<file path="config.mk">
export PLATFORM = asap7
export DESIGN_NAME = text_console_writer
export DESIGN_NICKNAME = d
export VERILOG_FILES = /design/src/rtl/console_pkg.sv /design/src/rtl/console_cursor.sv /design/src/rtl/text_console_writer.sv
export SDC_FILE = /design/constraint.sdc
export NUM_CORES = 1
export LEC_CHECK = 0
export ABC_AREA = 1
export ABC_CLOCK_PERIOD_IN_PS = 845
export BUFFER_PORTS_ARGS = -buffer_cell BUFx2_ASAP7_75t_R
export CAP_MARGIN = 20
export CORE_AREA = 1 1 11.2 11.4
export CORNER = BC
export CTS_CLUSTER_SIZE = 40
export DETAILED_ROUTE_END_ITERATION = 8
export DIE_AREA = 0 0 12.2 12.4
export GPL_TIMING_DRIVEN = 0
export PLACE_DENSITY = 0.86
export SYNTH_ARGS = -nofsm -noshare
export SYNTH_HDL_FRONTEND = slang
export SYNTH_SLANG_ARGS = --single-unit
</file>
<file path="constraint.sdc">
# times in ps, capacitances in fF
create_clock -name PixelClk -period 845 [get_ports PixelClk]
set_clock_uncertainty 5 [all_clocks]
set_input_delay 169 -clock PixelClk [delete_from_list [all_inputs] [get_ports PixelClk]]
set_output_delay 169 -clock PixelClk [all_outputs]
set_load 0.5 [all_outputs]
</file>
<file path="src/rtl/console_pkg.sv">
// console_pkg
// Shared definitions for the text console write path: default screen
// geometry, the fill code, the control codes the writer interprets, the
// writer state encoding, the cursor command encoding and the (row,col)
// to character-VRAM address mapping.
// No ports (package).
package console_pkg;

  localparam int         DEF_COLS  = 60;
  localparam int         DEF_ROWS  = 17;
  localparam logic [7:0] DEF_BLANK = 8'h20;

  localparam logic [7:0] CC_BS = 8'h08;
  localparam logic [7:0] CC_LF = 8'h0A;
  localparam logic [7:0] CC_FF = 8'h0C;
  localparam logic [7:0] CC_CR = 8'h0D;

  typedef enum logic [2:0] {
    IDLE,
    PUT,
    CLEAR,
    SCROLL_RD,
    SCROLL_WR,
    FILL
  } state_t;

  typedef enum logic [2:0] {
    CUR_NONE,
    CUR_ADV,
    CUR_LF,
    CUR_CR,
    CUR_BS,
    CUR_HOME
  } cur_cmd_t;

  // Character cell to linear VRAM address; computed at 11 bits so the
  // caller decides where to truncate.
  function automatic logic [10:0] vram_addr(input logic [4:0] row,
                                            input logic [5:0] col,
                                            input int         cols);
    return 11'(int'(row) * cols + int'(col));
  endfunction

endpackage

</file>
<file path="src/rtl/console_cursor.sv">
// console_cursor
// Holds the text cursor and applies one cursor command per cycle:
// advance after a printed character (with wrap to the next row), line
// feed, carriage return, backspace (no reverse wrap) and home.
// When a command would move the cursor below the last row the cursor
// stays on the last row at column 0 and scroll_req tells the writer to
// sweep VRAM up by one row.
// Ports:
//   PixelClk    clock
//   nRST        synchronous active-low reset, cursor to (0,0)
//   cmd         cursor command for this cycle
//   cur_col     cursor column (registered)
//   cur_row     cursor row (registered)
//   scroll_req  combinational: cmd in this cycle needs a scroll
module console_cursor
  import console_pkg::*;
#(
  parameter int COLS = DEF_COLS,
  parameter int ROWS = DEF_ROWS
) (
  input  logic       PixelClk,
  input  logic       nRST,
  input  cur_cmd_t   cmd,
  output logic [5:0] cur_col,
  output logic [4:0] cur_row,
  output logic       scroll_req
);

  localparam logic [5:0] LAST_COL = 6'(COLS - 1);
  localparam logic [4:0] LAST_ROW = 5'(ROWS - 1);

  logic at_last_row;
  logic at_last_col;

  // A scroll is needed when a line feed, or an advance off the end of the
  // row, happens while the cursor already sits on the bottom row.
  always_comb begin
    at_last_row = (cur_row == LAST_ROW);
    at_last_col = (cur_col == LAST_COL);
    scroll_req  = at_last_row &&
                  ((cmd == CUR_LF) || ((cmd == CUR_ADV) && at_last_col));
  end

  // Cursor register. On the bottom row a wrap or line feed leaves the row
  // unchanged because the screen content moves up instead.
  always_ff @(posedge PixelClk) begin
    if (!nRST) begin
      cur_col <= '0;
      cur_row <= '0;
    end else begin
      case (cmd)
        CUR_ADV: begin
          if (at_last_col) begin
            cur_col <= '0;
            if (!at_last_row) cur_row <= cur_row + 5'd1;
          end else begin
            cur_col <= cur_col + 6'd1;
          end
        end
        CUR_LF: begin
          cur_col <= '0;
          if (!at_last_row) cur_row <= cur_row + 5'd1;
        end
        CUR_CR: cur_col <= '0;
        CUR_BS: if (cur_col != 6'd0) cur_col <= cur_col - 6'd1;
        CUR_HOME: begin
          cur_col <= '0;
          cur_row <= '0;
        end
        default: ;
      endcase
    end
  end

endmodule

</file>
<file path="src/rtl/text_console_writer.sv">
// text_console_writer
// Write side of the LCD text console. Takes character codes from the CPU
// over a valid/ready handshake and writes them into character VRAM
// port A (the renderer reads port B). Interprets LF, CR, BS and FF,
// wraps at the end of a row, scrolls the screen up by sweeping VRAM and
// clears the screen on FF.
// Optional build macro CLEAR_ON_RESET_EN: when defined, the block runs a
// full clear sweep straight after reset so the screen starts blank; when
// undefined it goes directly to IDLE and VRAM keeps its contents.
// Ports:
//   PixelClk  clock
//   nRST      synchronous active-low reset
//   ch_valid  character byte valid
//   ch_data   character code
//   ch_ready  byte can be accepted this cycle (IDLE only)
//   v_ada     VRAM port-A address
//   v_dina    VRAM port-A write data
//   v_wea     VRAM port-A write enable
//   v_douta   VRAM port-A read data, valid one cycle after the address
//   cur_col   cursor column
//   cur_row   cursor row
//   busy      clear or scroll sweep in progress
module text_console_writer
  import console_pkg::*;
#(
  parameter int         COLS  = DEF_COLS,
  parameter int         ROWS  = DEF_ROWS,
  parameter logic [7:0] BLANK = DEF_BLANK
) (
  input  logic       PixelClk,
  input  logic       nRST,
  input  logic       ch_valid,
  input  logic [7:0] ch_data,
  output logic       ch_ready,
  output logic [9:0] v_ada,
  output logic [7:0] v_dina,
  output logic       v_wea,
  input  logic [7:0] v_douta,
  output logic [5:0] cur_col,
  output logic [4:0] cur_row,
  output logic       busy
);

  localparam logic [10:0] ROW_STRIDE  = 11'(COLS);
  localparam logic [10:0] SCROLL_LAST = 11'((ROWS - 1) * COLS - 1);
  localparam logic [10:0] FILL_FIRST  = 11'((ROWS - 1) * COLS);
  localparam logic [10:0] SCREEN_LAST = 11'(ROWS * COLS - 1);

`ifdef CLEAR_ON_RESET_EN
  localparam logic CLEAR_AT_RESET = 1'b1;
`else
  localparam logic CLEAR_AT_RESET = 1'b0;
`endif

  state_t      state;
  logic [10:0] sweep_addr;
  logic [7:0]  dina_q;
  logic        clear_pending;
  logic        accept;
  logic        is_ctrl;
  logic        scroll_req;
  cur_cmd_t    cur_cmd;

  // Handshake decode and the cursor command for this cycle. Control codes
  // move the cursor on the acceptance edge; a printed character moves it
  // at the end of its PUT cycle, after the write address was taken.
  always_comb begin
    accept  = ch_valid && ch_ready;
    is_ctrl = (ch_data[7:5] == 3'b000);
    cur_cmd = CUR_NONE;
    if (accept) begin
      case (ch_data)
        CC_LF:   cur_cmd = CUR_LF;
        CC_CR:   cur_cmd = CUR_CR;
        CC_BS:   cur_cmd = CUR_BS;
        CC_FF:   cur_cmd = CUR_HOME;
        default: cur_cmd = CUR_NONE;
      endcase
    end else if (state == PUT) begin
      cur_cmd = CUR_ADV;
    end
  end

  console_cursor #(
    .COLS(COLS),
    .ROWS(ROWS)
  ) u_cursor (
    .PixelClk  (PixelClk),
    .nRST      (nRST),
    .cmd       (cur_cmd),
    .cur_col   (cur_col),
    .cur_row   (cur_row),
    .scroll_req(scroll_req)
  );

  // Port-A read data only arrives in the SCROLL_WR cycle itself, so the
  // copy data is passed straight through there; every other write uses
  // the registered data.
  assign v_dina = (state == SCROLL_WR) ? v_douta : dina_q;

  // Writer FSM. Every accepted byte costs at least one cycle with
  // ch_ready low. Scroll alternates a read of the row below with a write
  // of the current cell, then fills the bottom row with BLANK. Sweeps end
  // exactly on their last address and drop back to IDLE the cycle after.
  always_ff @(posedge PixelClk) begin
    if (!nRST) begin
      state         <= IDLE;
      sweep_addr    <= '0;
      dina_q        <= '0;
      v_ada         <= '0;
      v_wea         <= 1'b0;
      busy          <= 1'b0;
      ch_ready      <= !CLEAR_AT_RESET;
      clear_pending <= CLEAR_AT_RESET;
    end else begin
      case (state)
        IDLE: begin
          v_wea    <= 1'b0;
          ch_ready <= 1'b1;
          if (clear_pending) begin
            clear_pending <= 1'b0;
            state         <= CLEAR;
            sweep_addr    <= '0;
            v_ada         <= '0;
            dina_q        <= BLANK;
            v_wea         <= 1'b1;
            busy          <= 1'b1;
            ch_ready      <= 1'b0;
          end else if (accept) begin
            ch_ready <= 1'b0;
            if (ch_data == CC_FF) begin
              state      <= CLEAR;
              sweep_addr <= '0;
              v_ada      <= '0;
              dina_q     <= BLANK;
              v_wea      <= 1'b1;
              busy       <= 1'b1;
            end else if ((ch_data == CC_LF) && scroll_req) begin
              state      <= SCROLL_RD;
              sweep_addr <= '0;
              v_ada      <= 10'(ROW_STRIDE);
              busy       <= 1'b1;
            end else if (!is_ctrl) begin
              state  <= PUT;
              v_ada  <= 10'(vram_addr(cur_row, cur_col, COLS));
              dina_q <= ch_data;
              v_wea  <= 1'b1;
            end
          end
        end

        PUT: begin
          v_wea <= 1'b0;
          if (scroll_req) begin
            state      <= SCROLL_RD;
            sweep_addr <= '0;
            v_ada      <= 10'(ROW_STRIDE);
            busy       <= 1'b1;
          end else begin
            state    <= IDLE;
            ch_ready <= 1'b1;
          end
        end

        CLEAR, FILL: begin
          if (sweep_addr == SCREEN_LAST) begin
            state    <= IDLE;
            v_wea    <= 1'b0;
            busy     <= 1'b0;
            ch_ready <= 1'b1;
          end else begin
            sweep_addr <= sweep_addr + 11'd1;
            v_ada      <= 10'(sweep_addr + 11'd1);
          end
        end

        SCROLL_RD: begin
          state <= SCROLL_WR;
          v_ada <= sweep_addr[9:0];
          v_wea <= 1'b1;
        end

        SCROLL_WR: begin
          if (sweep_addr == SCROLL_LAST) begin
            state      <= FILL;
            sweep_addr <= FILL_FIRST;
            v_ada      <= 10'(FILL_FIRST);
            dina_q     <= BLANK;
            v_wea      <= 1'b1;
          end else begin
            state      <= SCROLL_RD;
            sweep_addr <= sweep_addr + 11'd1;
            v_ada      <= 10'(sweep_addr + ROW_STRIDE + 11'd1);
            v_wea      <= 1'b0;
          end
        end

        default: begin
          state    <= IDLE;
          v_wea    <= 1'b0;
          busy     <= 1'b0;
          ch_ready <= 1'b1;
        end
      endcase
    end
  end

endmodule

</file>
==> run summary, run 1 <==
In the detailed route, the total length drawn on M3 is approximately 650 µm. The CTS buffer count is 5. Setup repair after global routing left no endpoint under its margin.

The die area came out at roughly 150 µm². The remaining antenna violation count came out at 0. At the end of the flow, the number of nets in the layout was between 600 and 700. The worst-skew pair later-pin latency is between 40 and 50 ps. The clock-pin slew of the registers on the worst-case setup and hold paths came out at between 30 and 40 ps. The global placement routability congestion is just under 0.6. Summing over every cut layer, the via total after detailed routing is 4891. The first-iteration detailed-routing DRC count is 81. The total routed wirelength is ~1300 µm.

The synthesized netlist contains 35 unique library cells. The final period demand of the worst path is 404 ps. Dividing the final minimum period by the clock period gives between 40% and 50%. The total global routing overflow is 0. The routed wire length per instance is around 1.7 µm. For this design the ratio of total power to cell area is about 8600 nW/µm². The top achievable clock speed came out at roughly 2500 MHz.

In this run, post-CTS hold repair placed 0 buffers. The global-route wire length before repair came out at 2100 µm. The proportion of synthesized chip area in sequential cells is 20.4%.

In the routed design, unresolved DRC markers number 0. In the layout the commonest cells are INVx1, BUFx2, NAND2x1. The number of maximum-capacitance violations is 0. The predominant post-synthesis flop cell is DFFHQNx1. The number of buffers added on ports is 50. The core region is roughly 100 µm².

The number of vias per cell after detailed routing is between 6 and 7. The wire-length estimate of the detail-placed layout is 1030 µm. The count of H-tree levels built during CTS is 2. For the pin with the worst max-slew slack, the measured transition is about 74 ps.

The floorplan has 38 rows. Of the cells placed in the final design, the portion with a size suffix greater than 1 is roughly 28%. The number of detailed-route iterations in the first pass came out at 2. The number of instances in the synthesized netlist came out at just under 600. Along the worst path, the maximum fanout reaches 10.

The count of yosys warnings during synthesis came out at 1. STA puts the critical path data arrival time at 230 ps. The number of resized instances in the post-cts repair step is 0.

The wire length on M2 is 447 µm. The critical path is of the reg2out type. Global routing used a little over a tenth of the available tracks across all layers. TritonCTS built the clock tree. The library cell used most frequently in the layout, excluding fill and tap cells, is INVx1. The synthesized area per cell is between 0.1 and 0.15 µm².

The top cell type's share of synthesized area came out at a little over 20%. The netlist area before placement is ~66 µm². The chip height came out at about 12 µm. The flow ran to the end, and the final reports show no timing, DRC or antenna violations. The worst ir drop on vdd is between 4 and 5 mV.

The area overhead of the layout relative to synthesis came out at 10.1%. The data required time of the worst path came out at about 670 ps. The number of nets in the synthesized netlist came out at slightly above 600. Pin placement for this block handled slightly above 50 I/O pins.

The async set or reset register ratio after synthesis is 0%. The number of buffers on the longest clock path came out at 2. The final hold violation count is 0. STA classifies the critical path startpoint as a flop. The die is approximately 12 µm wide. The max-slew violation count was 0. By area the synthesized netlist is led by DFFHQNx1, NAND2x1, AOI21x1, NOR2x1, OAI21x1.

The via count of the first global-routing pass is between 4000 and 5000. The post-synthesis register bit count is 46. The diode insertion count for antenna repair is 0. The sum of negative setup slack came out at 0 ps. The reported leakage power came out at between 40 and 50 nW.

The starting density of the core is 63.1%. The path class of the lowest-slack min-delay path is reg2reg. STA classifies the critical path endpoint as a primary output. Setup violations remaining at the end of the flow were counted as 0. The leading area contributor after synthesis is DFFHQNx1.

The clock net in this run drives a total of 46 sinks. The M4 wire length is approximately 110 µm. The worst relative slew slack is between 70% and 80%. The number of buffers inserted to repair setup after CTS is 0.

Total power for the finished layout comes to roughly 0.62 mW. The root buffer cell is BUFx2. The pin count of the biggest net entering global routing is 14.
[metal layers]
| layer | GRT usage [%] | part of all wire (%) |
|---|---|---|
| M3 | 22.9 | 52 |
| M7 | 0 | 0 |
| M2 | 22.7 | 36 |
| M5 | 2.35 | 3.3 |
| M4 | 2.58 | 9.1 |
| M6 | 0 | 0 |
[flip-flops by register name, indices dropped and copies added, names as in the netlist]
signal            cells
dina_q                8
u_cursor.cur_col      6
sweep_addr           11
v_ada                10
busy                  1
v_wea                 1
state                 3
u_cursor.cur_row      5
ch_ready              1
[path summary, 6_finish.rpt]
kind	startpoint	to	slack, ps	cells past startpoint
worst min-delay path	busy	busy	42	2
worst min register to register	busy	busy	42	2
worst max register to register	u_cursor.cur_row[2]	v_ada[9]	471	14
worst max-delay path	state[2]	v_dina[2]	441	7
[area by class of cell]
class | instances | area [µm²]
plain buffers | 23 | 2.04
clock buffers | 8 | 0.787
fillers | 566 | 31.8
inverters | 100 | 4.51
multi-input cells | 422 | 45.8
flip-flops and latches | 46 | 13.4
well taps | 76 | 2.22
repair buffers | 50 | 3.65
[synthesized netlist by cell type, types with 2 or more instances]
master	n
XOR2x2	26
DFFHQNx1	46
FAx1	7
NAND2x2	4
NOR3x1	8
AND3x1	11
OAI21x1	44
BUFx3	2
NOR2x2	5
NOR2x1	66
AND2x2	24
NAND2x1	68
OR4x1	3
AO21x1	42
AOI211x1	2
BUFx2	18
INVx2	6
XNOR2x2	2
OA21x2	27
AOI21x1	51
NAND3x1	15
OR3x1	8
INVx1	93
BUFx6f	2
[cells by family (layout without fill, tap and decap cells)]
kind of cell / count (synthesis) / after routing / share of synthesized area (%)
fa+ha+maj: 7 / 7 / 2.17
flops: 46 / 46 / 20.4
simple gates: 217 / 217 / 32.7
xor+xnor: 28 / 28 / 6.83
buf+inv: 123 / 181 / 9.96
compound gates: 170 / 170 / 27.9
[worst max-delay path, cell delays in order (launching register included)]
cell and delay, ps:
DFFHQNx1 58, INVx1 12, AND3x1 18, BUFx2 23, BUFx2 33, NOR2x1 12
AO21x1 17, BUFx2 13
[per-stage QoR]
step	util, %	worst slack [ps]	std cells	instance area, µm²	hold WS [ps]
2_1_floorplan	-	476	591	65.7	39.1
3_3_place_gp	68.7	443	717	71.6	40.3
3_5_place_dp	68.7	440	717	71.6	40.5
4_1_cts	69.5	441	725	72.4	42.0
5_1_grt	69.5	432	725	72.4	44.0
6_report	69.5	441	725	72.4	42.1
[report_power, final]
group	internal, mW	switching [mW]
Clock	0.0204	0.0283
Sequential	0.125	0.0174
Combinational	0.171	0.262
No activity file was read; power rests on OpenSTA's default activity.
==> run 2: changes to the inputs <==
==> config.mk (replaced) <==
export PLATFORM = asap7
export DESIGN_NAME = text_console_writer
export DESIGN_NICKNAME = d
export VERILOG_FILES = /design/src/rtl/console_pkg.sv /design/src/rtl/console_cursor.sv /design/src/rtl/text_console_writer.sv
export SDC_FILE = /design/constraint.sdc
export NUM_CORES = 1
export LEC_CHECK = 0
export ABC_AREA = 0
export ABC_CLOCK_PERIOD_IN_PS = 370
export BUFFER_PORTS_ARGS = -buffer_cell BUFx2_ASAP7_75t_R
export CAP_MARGIN = 20
export CORE_AREA = 1 1 11.7 11.9
export CORNER = BC
export CTS_CLUSTER_SIZE = 40
export DETAILED_ROUTE_END_ITERATION = 8
export DIE_AREA = 0 0 12.7 12.9
export GPL_TIMING_DRIVEN = 0
export PLACE_DENSITY = 0.76
export SYNTH_ARGS = -nofsm -noshare
export SYNTH_HDL_FRONTEND = slang
export SYNTH_SLANG_ARGS = --single-unit
==> constraint.sdc (replaced) <==
# times in ps, capacitances in fF
create_clock -name PixelClk -period 370 [get_ports PixelClk]
set_clock_uncertainty 5 [all_clocks]
set_input_delay 74 -clock PixelClk [delete_from_list [all_inputs] [get_ports PixelClk]]
set_output_delay 74 -clock PixelClk [all_outputs]
set_load 0.5 [all_outputs]
==> run 2 against run 1 <==
The flow now finishes with violations (setup timing). Total power rose by 91%. Cell count fell by 7.9%. Largest cell class unchanged. Via count rose by 4.9%. Non-clock buffer count rose by 22. Synthesized cell count fell by 12%. Clock power rose to 3.6 times the previous value.
==> run summary, run 2 <==
The worst-skew pair later-pin latency came to 45 ps (+2 ps). The diode insertion count for antenna repair is 0 (unchanged). The number of detailed-route iterations in the first pass came to 4 (+2). The count of H-tree levels built during CTS was 2 (unchanged). The endpoint identified for the worst register-to-register timing path is v_ada[9]. The instance count after placement with tap cells included is 652 (-9.1%). The number of buffers added on ports is 50 (unchanged).

Setup repair after global routing could not meet its margin everywhere. The number of distinct library cells after synthesis came out at 39 (+11%). The number of nets in the synthesized netlist was 548 (-11%). STA classifies the critical path startpoint as a flop.

The arrival time of data at the critical path endpoint came out at 404 ps (+173 ps). The leading area contributor after synthesis is DFFHQNx1. The number of top-level pins is 51 (unchanged). The synthesized area per cell came out at 0.115 µm² (+3.2%). The number of buffers on the longest clock path came out at 2 (unchanged).

The flow ran to the end, but the final reports show violations. The power consumption came out at 1.19 mW (+91%). The global-route total usage across every layer came to 10.1% (-0.33 points). The worst hold path depth was 2 (unchanged).

The largest driver fanout on the critical path came to 9 (-1). The final period demand of the worst path came out at roughly 370 ps. The first-iteration detailed-routing DRC count is 114 (+41%).

Ranked by total cell area, the synthesized netlist is headed by DFFHQNx1, AND2x2, OA21x2, NOR2x1, AO21x1. The post-synthesis register bit count is 46 (unchanged). In this run the most critical hold path is launched from v_ada[2]. The global-route wire length before repair is 2210 µm (+5.2%). The CTS buffer count is 5 (unchanged). The worst hold margin came to 41.5 ps (-0.620 ps). The chip height came out at 12.9 µm (+4.0%).

The endpoint type of the worst setup path is a flop. The max-slew violation count is 0 (unchanged). The routed wire length per instance came out at 2.05 µm (+18%). The remaining design rule violation count is 0 (unchanged).

The path class of the tightest hold or removal check is reg2reg. Timing would allow up to around 2700 MHz. The core area came out at 115 µm² (+10%). The number of clock sinks came to 46 (unchanged).

The via count of the first global-routing pass was 4672 (-0.87%). The standard-cell row count came out at 40 (+5.3%). The path with the worst hold slack has its endpoint at v_ada[2]. The largest registers in the layout are sweep_addr: 11 flops, v_ada: 10 flops, dina_q: 8 flops. The data required time of the worst path is 402 ps (-269 ps). Leaving out fill and tap cells, the most frequent cells in the layout are BUFx2, INVx1, DFFHQNx1. The checks that failed: setup timing.

The commonest cells after synthesis are INVx1, DFFHQNx1, AND2x2. The transition time at the pin with the least slew margin came to 61.2 ps (-12.3 ps). The share of the core filled with cells came out at 59.3% (-10 points). The global placement routability congestion came out at 0.612 (+2.7%).

The horizontal extent of the die came out at 12.7 µm (+4.1%). The starting density of the core was 52.1% (-11 points). The worst ir drop on vdd is 6.46 mV (+52%). The worst register-to-register path begins at u_cursor.cur_row[1]. The pin count of the biggest net entering global routing came to 16 (+2). The number of vias per cell after detailed routing came out at 7.68 (+14%).

The power density over the cells was 17500 nW/µm² (+100%). The reported leakage power came to 47.5 nW (+1.3%). The worst relative slew slack is 80.9% (+3.8 points). The number of nets in the finished design is 613 (-9.1%).

The final setup slack of the worst path is -1.51 ps (-442 ps). The area overhead of the layout relative to synthesis came out at 13.6%. The number of setup violations in the final report came out at 1 (+1).

The total global routing overflow was 0 (unchanged). The register name with the most flops is sweep_addr. The async set or reset register ratio after synthesis was 0% (unchanged). The post-layout instance count excluding filler cells is 668 (-7.9%).

The total of fill cells in the finished design was 629 (+11%). Among all cell types in the netlist, the one instantiated most often is INVx1. The sum of negative setup slack is -1.51 ps (-1.51 ps).

The detailed placement HPWL came out at 1070 µm (+3.2%). The clock-pin slew of the registers on the worst-case setup and hold paths is 22 ps (-10 ps). The final hold violation count came out at 0 (unchanged).

The top cell type's share of synthesized area came out at 22.4% (+2.0 points). The flip-flop count of the largest register after layout came out at 11 (unchanged). The most frequent standard cell in the layout excluding fill and tap cells is BUFx2.

The die area is 164 µm² (+8.3%). The number of maximum-capacitance violations is 0 (unchanged). The tree is rooted in a BUFx4. The proportion of synthesized chip area in sequential cells came out at 22.4% (+2.0 points). The setup path with the least slack is of type reg2reg. The netlist area before placement is 59.9 µm² (-8.9%). The internal reg-to-reg setup slack came out at -2 ps (-473 ps).

The total routed wirelength was 1370 µm (+9.2%). The TritonCTS clock tree is built. The overall via count from detail_route was 5132 (+4.9%). The remaining antenna violation count is 0 (unchanged). The number of instances in the synthesized netlist came out at 522 (-12%). The count of cells along the worst register-to-register path is 13 (-1). The share of post-route cells with drive strength above 1 came out at 40.1% (+12 points). The count of yosys warnings during synthesis is 1 (unchanged).

The predominant post-synthesis flop cell is DFFHQNx1. The number of resized instances in the post-cts repair step was 0 (unchanged). The final worst-path cycle share came out at 100%.
[run 2: cell count changes after synthesis, sizes merged, moves of 21 or more]
cell   previous run  this run
NOR2             71        40
XOR2             26         5
INV             100        50
OAI21            44         8
AOI21            51         5
NAND2            72        26
[run 2: what timing repair did]
item / 4_1_cts / 5_1_grt
cloned: 0 / 0
setup endpoints to repair: 3 / 1
pin swaps: 4 / 4
hold buffers: 0 / 0
setup buffers: 9 / 0
[run 2: worst max-delay path, stage by stage, from the launching register on]
cell,delay [ps]
DFFHQNx1,48
BUFx3,24
MAJx2,21
INVx1,10
FAx1,46
BUFx3,21
FAx1,26
XOR2x2,34
XNOR2x2,28
OR2x2,20
OR4x1,32
NAND3x1,13
AO31x2,17
OA211x2,18
[run 2: how the worst max path moves through the flow]
stage | from | endpoint | slack [ps] | cells past startpoint
4_1_cts | u_cursor.cur_row[1] | v_ada[9] | -2 | 11
2_1_floorplan | u_cursor.cur_row[2] | v_ada[9] | -29 | 10
5_1_grt | u_cursor.cur_row[1] | v_ada[9] | -8 | 13
6_report | u_cursor.cur_row[1] | v_ada[9] | -2 | 13
3_3_place_gp | u_cursor.cur_row[2] | v_ada[9] | -51 | 10
3_5_place_dp | u_cursor.cur_row[2] | v_ada[9] | -52 | 10
[run 2: logic make-up after synthesis]
group	after synthesis	synth area share, %
and+or+nand+nor	219	34.0
buffers and inverters	87	8.83
adders and majority gates	9	2.82
DFF	46	22.4
xor gates and xnor gates	17	4.55
AOI/OAI and AO/OA	144	27.4
[run 2: stage by stage]
stage                     setup WS, ps  area (µm²)
after floorplan                  -29.3        59.9
after global placement           -50.7        65.9
after detailed placement         -51.6        65.9
after CTS                        -2.09        68.1
after global routing             -7.95        68.1
final                            -1.51        68.1
[run 2: where the power goes]
group	switching, mW	internal (mW)	total (mW)
Combinational	0.373	0.355	0.728
Sequential	0.0278	0.261	0.289
Clock	0.0691	0.106	0.175
[run 2: cell type report]
class	instances	area, µm²	share of cell area, %
Buffer	36	3.03	4.45
Clock buffer	7	1.39	2.03
Clock inverter	1	0.0729	0.107
Inverter	50	2.19	3.21
Multi-Input combinational cell	389	41.2	60.5
Sequential cell	46	13.4	19.7
Tap cell	80	2.33	3.43
Timing Repair Buffer	59	4.43	6.51
[run 2: per-layer routing]
metal | global-route usage, % | up-vias | routed length [µm]
M5 | 3.00 | 0 | 53
M7 | 0 | - | 0
M6 | 0 | 0 | 0
M3 | 21.6 | 357 | 693
M1 | - | 1968 | -
M4 | 2.24 | 60 | 136
M2 | 22.3 | 2747 | 483
==> run 3: changes to the inputs <==
--- a/config.mk
+++ b/config.mk
@@ -9,13 +9,13 @@
 export ABC_CLOCK_PERIOD_IN_PS = 370
 export BUFFER_PORTS_ARGS = -buffer_cell BUFx2_ASAP7_75t_R
 export CAP_MARGIN = 20
-export CORE_AREA = 1 1 11.7 11.9
+export CORE_AREA = 1 1 13.4 13.6
 export CORNER = BC
 export CTS_CLUSTER_SIZE = 40
 export DETAILED_ROUTE_END_ITERATION = 8
-export DIE_AREA = 0 0 12.7 12.9
+export DIE_AREA = 0 0 14.4 14.6
 export GPL_TIMING_DRIVEN = 0
-export PLACE_DENSITY = 0.76
+export PLACE_DENSITY = 0.6
 export SYNTH_ARGS = -nofsm -noshare
 export SYNTH_HDL_FRONTEND = slang
 export SYNTH_SLANG_ARGS = --single-unit
==> run 3 against run 2 <==
The flow now finishes without violations. Flip-flop and latch count is the same. Routed wire length grew 3.8%. Non-clock buffer count grew 2. Via count shrank 1.2%. Critical path depth shrank 2. First-iteration DRC count shrank 7.0%. Combinational power is essentially flat. Worst hold slack lost 0.28 ps. Critical path type unchanged. Critical endpoint unchanged.
==> run summary, run 3 (same netlist as run 2, synthesis figures left out) <==
By instance count, the cell type seen most on the critical path is FAx1. The number of buffers on the longest clock path came out at 2 (unchanged). The power consumption came out at 1.18 mW (-1.0%). The total of hold buffers inserted after clock tree synthesis is 0 (unchanged). The final hold violation count was 0 (unchanged). The final setup slack of the worst path came to 2.88 ps (+4.39 ps). The TritonCTS clock tree is built.

The number of detailed-route iterations in the first pass is 4 (unchanged). The overall via count from detail_route was 5070 (-1.2%). The largest registers in the layout are sweep_addr: 11 flops, v_ada: 10 flops, dina_q: 8 flops.

The signal on the critical path passes through FAx1, FAx1, BUFx3, FAx1, XOR2x2, XNOR2x2, OR2x2, OR4x1, NAND3x1, AO31x2, OA211x2. The worst-skew pair later-pin latency is 46 ps (about the same). The reported leakage power came out at 47.6 nW (+0.26%).

The number of clock sinks came to 46 (unchanged). The remaining antenna violation count is 0 (unchanged). The final period demand of the worst path is 367 ps (-4.39 ps). The number of top-level pins came out at 51 (unchanged). The worst ir drop on vdd is 4.91 mV (-24%). Setup repair after global routing could not meet its margin everywhere. The endpoint type of the worst setup path is a flop. STA classifies the critical path startpoint as a flop.

The arrival time of data at the critical path endpoint is 400 ps (-4 ps). The flow ran to the end, and the final reports show no timing, DRC or antenna violations. The clock power share is 13.7% (-1.0 points). The total global routing overflow came out at 0 (unchanged). The combinational fraction of design power came out at 61.8% (+0.7 points). Among cell families on the critical path, the largest total delay comes from adder cells. The switching part of the total came out at 39.8% (+0.42 points). The register name with the most flops is sweep_addr. The critical path in this run is classified as reg2reg. In this run the worst hold path is classified as reg2reg. The flip-flop count of the largest register after layout was 11 (unchanged). The transition time at the pin with the least slew margin is 59.2 ps (-2.05 ps). The number of setup violations in the final report was 0 (-1). The share of the core filled with cells came out at 44.6% (-15 points). The pin count of the biggest net entering global routing is 15 (-1).

The slowest stage of the critical path belongs to the cell FAx1. The cell-internal power came out at 0.710 mW (-1.7%). The clock-pin slew of the registers on the worst-case setup and hold paths came out at 22 ps (about the same).

The part of the total power dissipated in sequential elements came out at 24.5% (+0.2 points). The standard-cell row count is 46 (+15%). The count of H-tree levels built during CTS is 2 (unchanged). The starting density of the core was 39.0% (-13 points). The worst setup slack before clock tree synthesis is -57.6 ps (-6.00 ps). The die area came out at 210 µm² (+28%). The root buffer cell chosen for the clock tree is BUFx4. The global-route wire length before repair came out at 2240 µm (+1.4%).

The number of vias per cell after detailed routing came out at 7.43 (-3.2%). The horizontal extent of the die came out at 14.4 µm (+13%). Relative to the synthesized area, the layout overhead comes to 14.2%.

The total net switching power came out at 0.469 mW (unchanged). The total of fill cells in the finished design came out at 818 (+30%). The worst relative slew slack came out at 81.5% (+0.64 points). The global-route total usage across every layer is 8.17% (-2.0 points). The final worst-path cycle share is 99.2% (-1.2 points). The diode insertion count for antenna repair was 0 (unchanged). The number of buffer and inverter stages on the critical path is 1 (-2). The max-slew violation count was 0 (unchanged). The number of resized instances in the post-cts repair step is 0 (unchanged). The core area came out at 154 µm² (+34%). The internal reg-to-reg setup slack came to 3 ps (+4 ps). The chip height is 14.6 µm (+13%). The routed wire length per instance came to 2.08 µm (+1.7%). The number of buffers added on ports came to 50 (unchanged). The remaining design rule violation count is 0 (unchanged). The stage delay of the slowest cell on the critical path came out at 52 ps (+4 ps). The via count of the first global-routing pass is 4611 (-1.3%). The library cells used most frequently in the layout, excluding fill and tap cells, are BUFx2, INVx1, DFFHQNx1.

The first-iteration detailed-routing DRC count is 106 (-7.0%). The largest driver fanout on the critical path came out at 3 (-6). Leaving out fill and tap cells, the most frequent cell in the layout is BUFx2.

The worst hold margin is 41.2 ps (-0.276 ps). The number of maximum-capacitance violations is 0 (unchanged). The data required time of the worst path is 403 ps (about the same). The power density over the cells came out at 17200 nW/µm² (-1.6%). The share of post-route cells with drive strength above 1 is 40.3% (+0.20 points). The detailed placement HPWL came out at 1110 µm (+4.5%). The number of nets in the finished design came out at 615 (+0.33%). The total routed wirelength is 1420 µm (+3.8%). The global placement routability congestion came out at 0.558 (-8.7%). The CTS buffer count is 5 (unchanged).

The top achievable clock speed came out at 2720 MHz (+1.2%).
run 3: changes by cell type in the layout (fill, tap and decap cells not counted):
cell    previous run  this run
BUFx3             14        16
BUFx12             0         1
BUFx24             2         1
BUFx4f             1         2
INVx3              1         0
run 3: timing repair:
action,CTS,global route
pin swaps,4,10
endpoints found under the setup margin,3,1
gates cloned,0,0
setup buffers,6,5
run 3: cell type report:
cell class | count | area (µm²) | share of cell area [%]
plain buffers | 36 | 3.03 | 4.43
clock buffers | 8 | 1.30 | 1.90
inverters | 50 | 2.19 | 3.20
multi-input cells | 389 | 41.2 | 60.2
flip-flops and latches | 46 | 13.4 | 19.6
well taps | 92 | 2.68 | 3.92
repair buffers | 61 | 4.61 | 6.73
run 3: path summary, 6_finish.rpt:
kind / from / to / depth (start not counted)
max: u_cursor.cur_row[3] / v_ada[9] / 11
min reg2reg: v_ada[2] / v_ada[2] / 2
min: v_ada[2] / v_ada[2] / 2
max reg2reg: u_cursor.cur_row[3] / v_ada[9] / 11
run 3: routing by layer:
metal / vias to the layer above / routed length [µm] / share of wire, % / track usage (%)
M1: 1973 / - / - / -
M2: 2755 / 541 / 38 / 18.3
M3: 298 / 729 / 51 / 17.2
M4: 44 / 112 / 7.9 / 2.04
M5: 0 / 37 / 2.6 / 1.86
M6: 0 / 0 / 0 / 0
M7: - / 0 / 0 / 0
run 3: power by group through the flow:
stage	registers [mW]	logic, mW	clock network [mW]
global route	0.292	0.762	0.168
detailed placement	0.298	0.727	0
CTS	0.290	0.729	0.163
floorplan	0.295	0.612	0
finish	0.289	0.729	0.161
global placement	0.298	0.725	0
run 3: worst min-delay path, cell delays in order, from the launching register on:
cell      delay [ps]
DFFHQNx1          42
NAND2x1            7
AND3x1            11
run 3: through the flow:
step / setup TNS, ps / cell area [µm²] / cells
finish: 0 / 68.4 / 682
global placement: -92.7 / 66.3 / 664
floorplan: -29.3 / 59.9 / 522
global route: -7.84 / 68.4 / 682
detailed placement: -107 / 66.3 / 664
CTS: -6.42 / 68.1 / 678
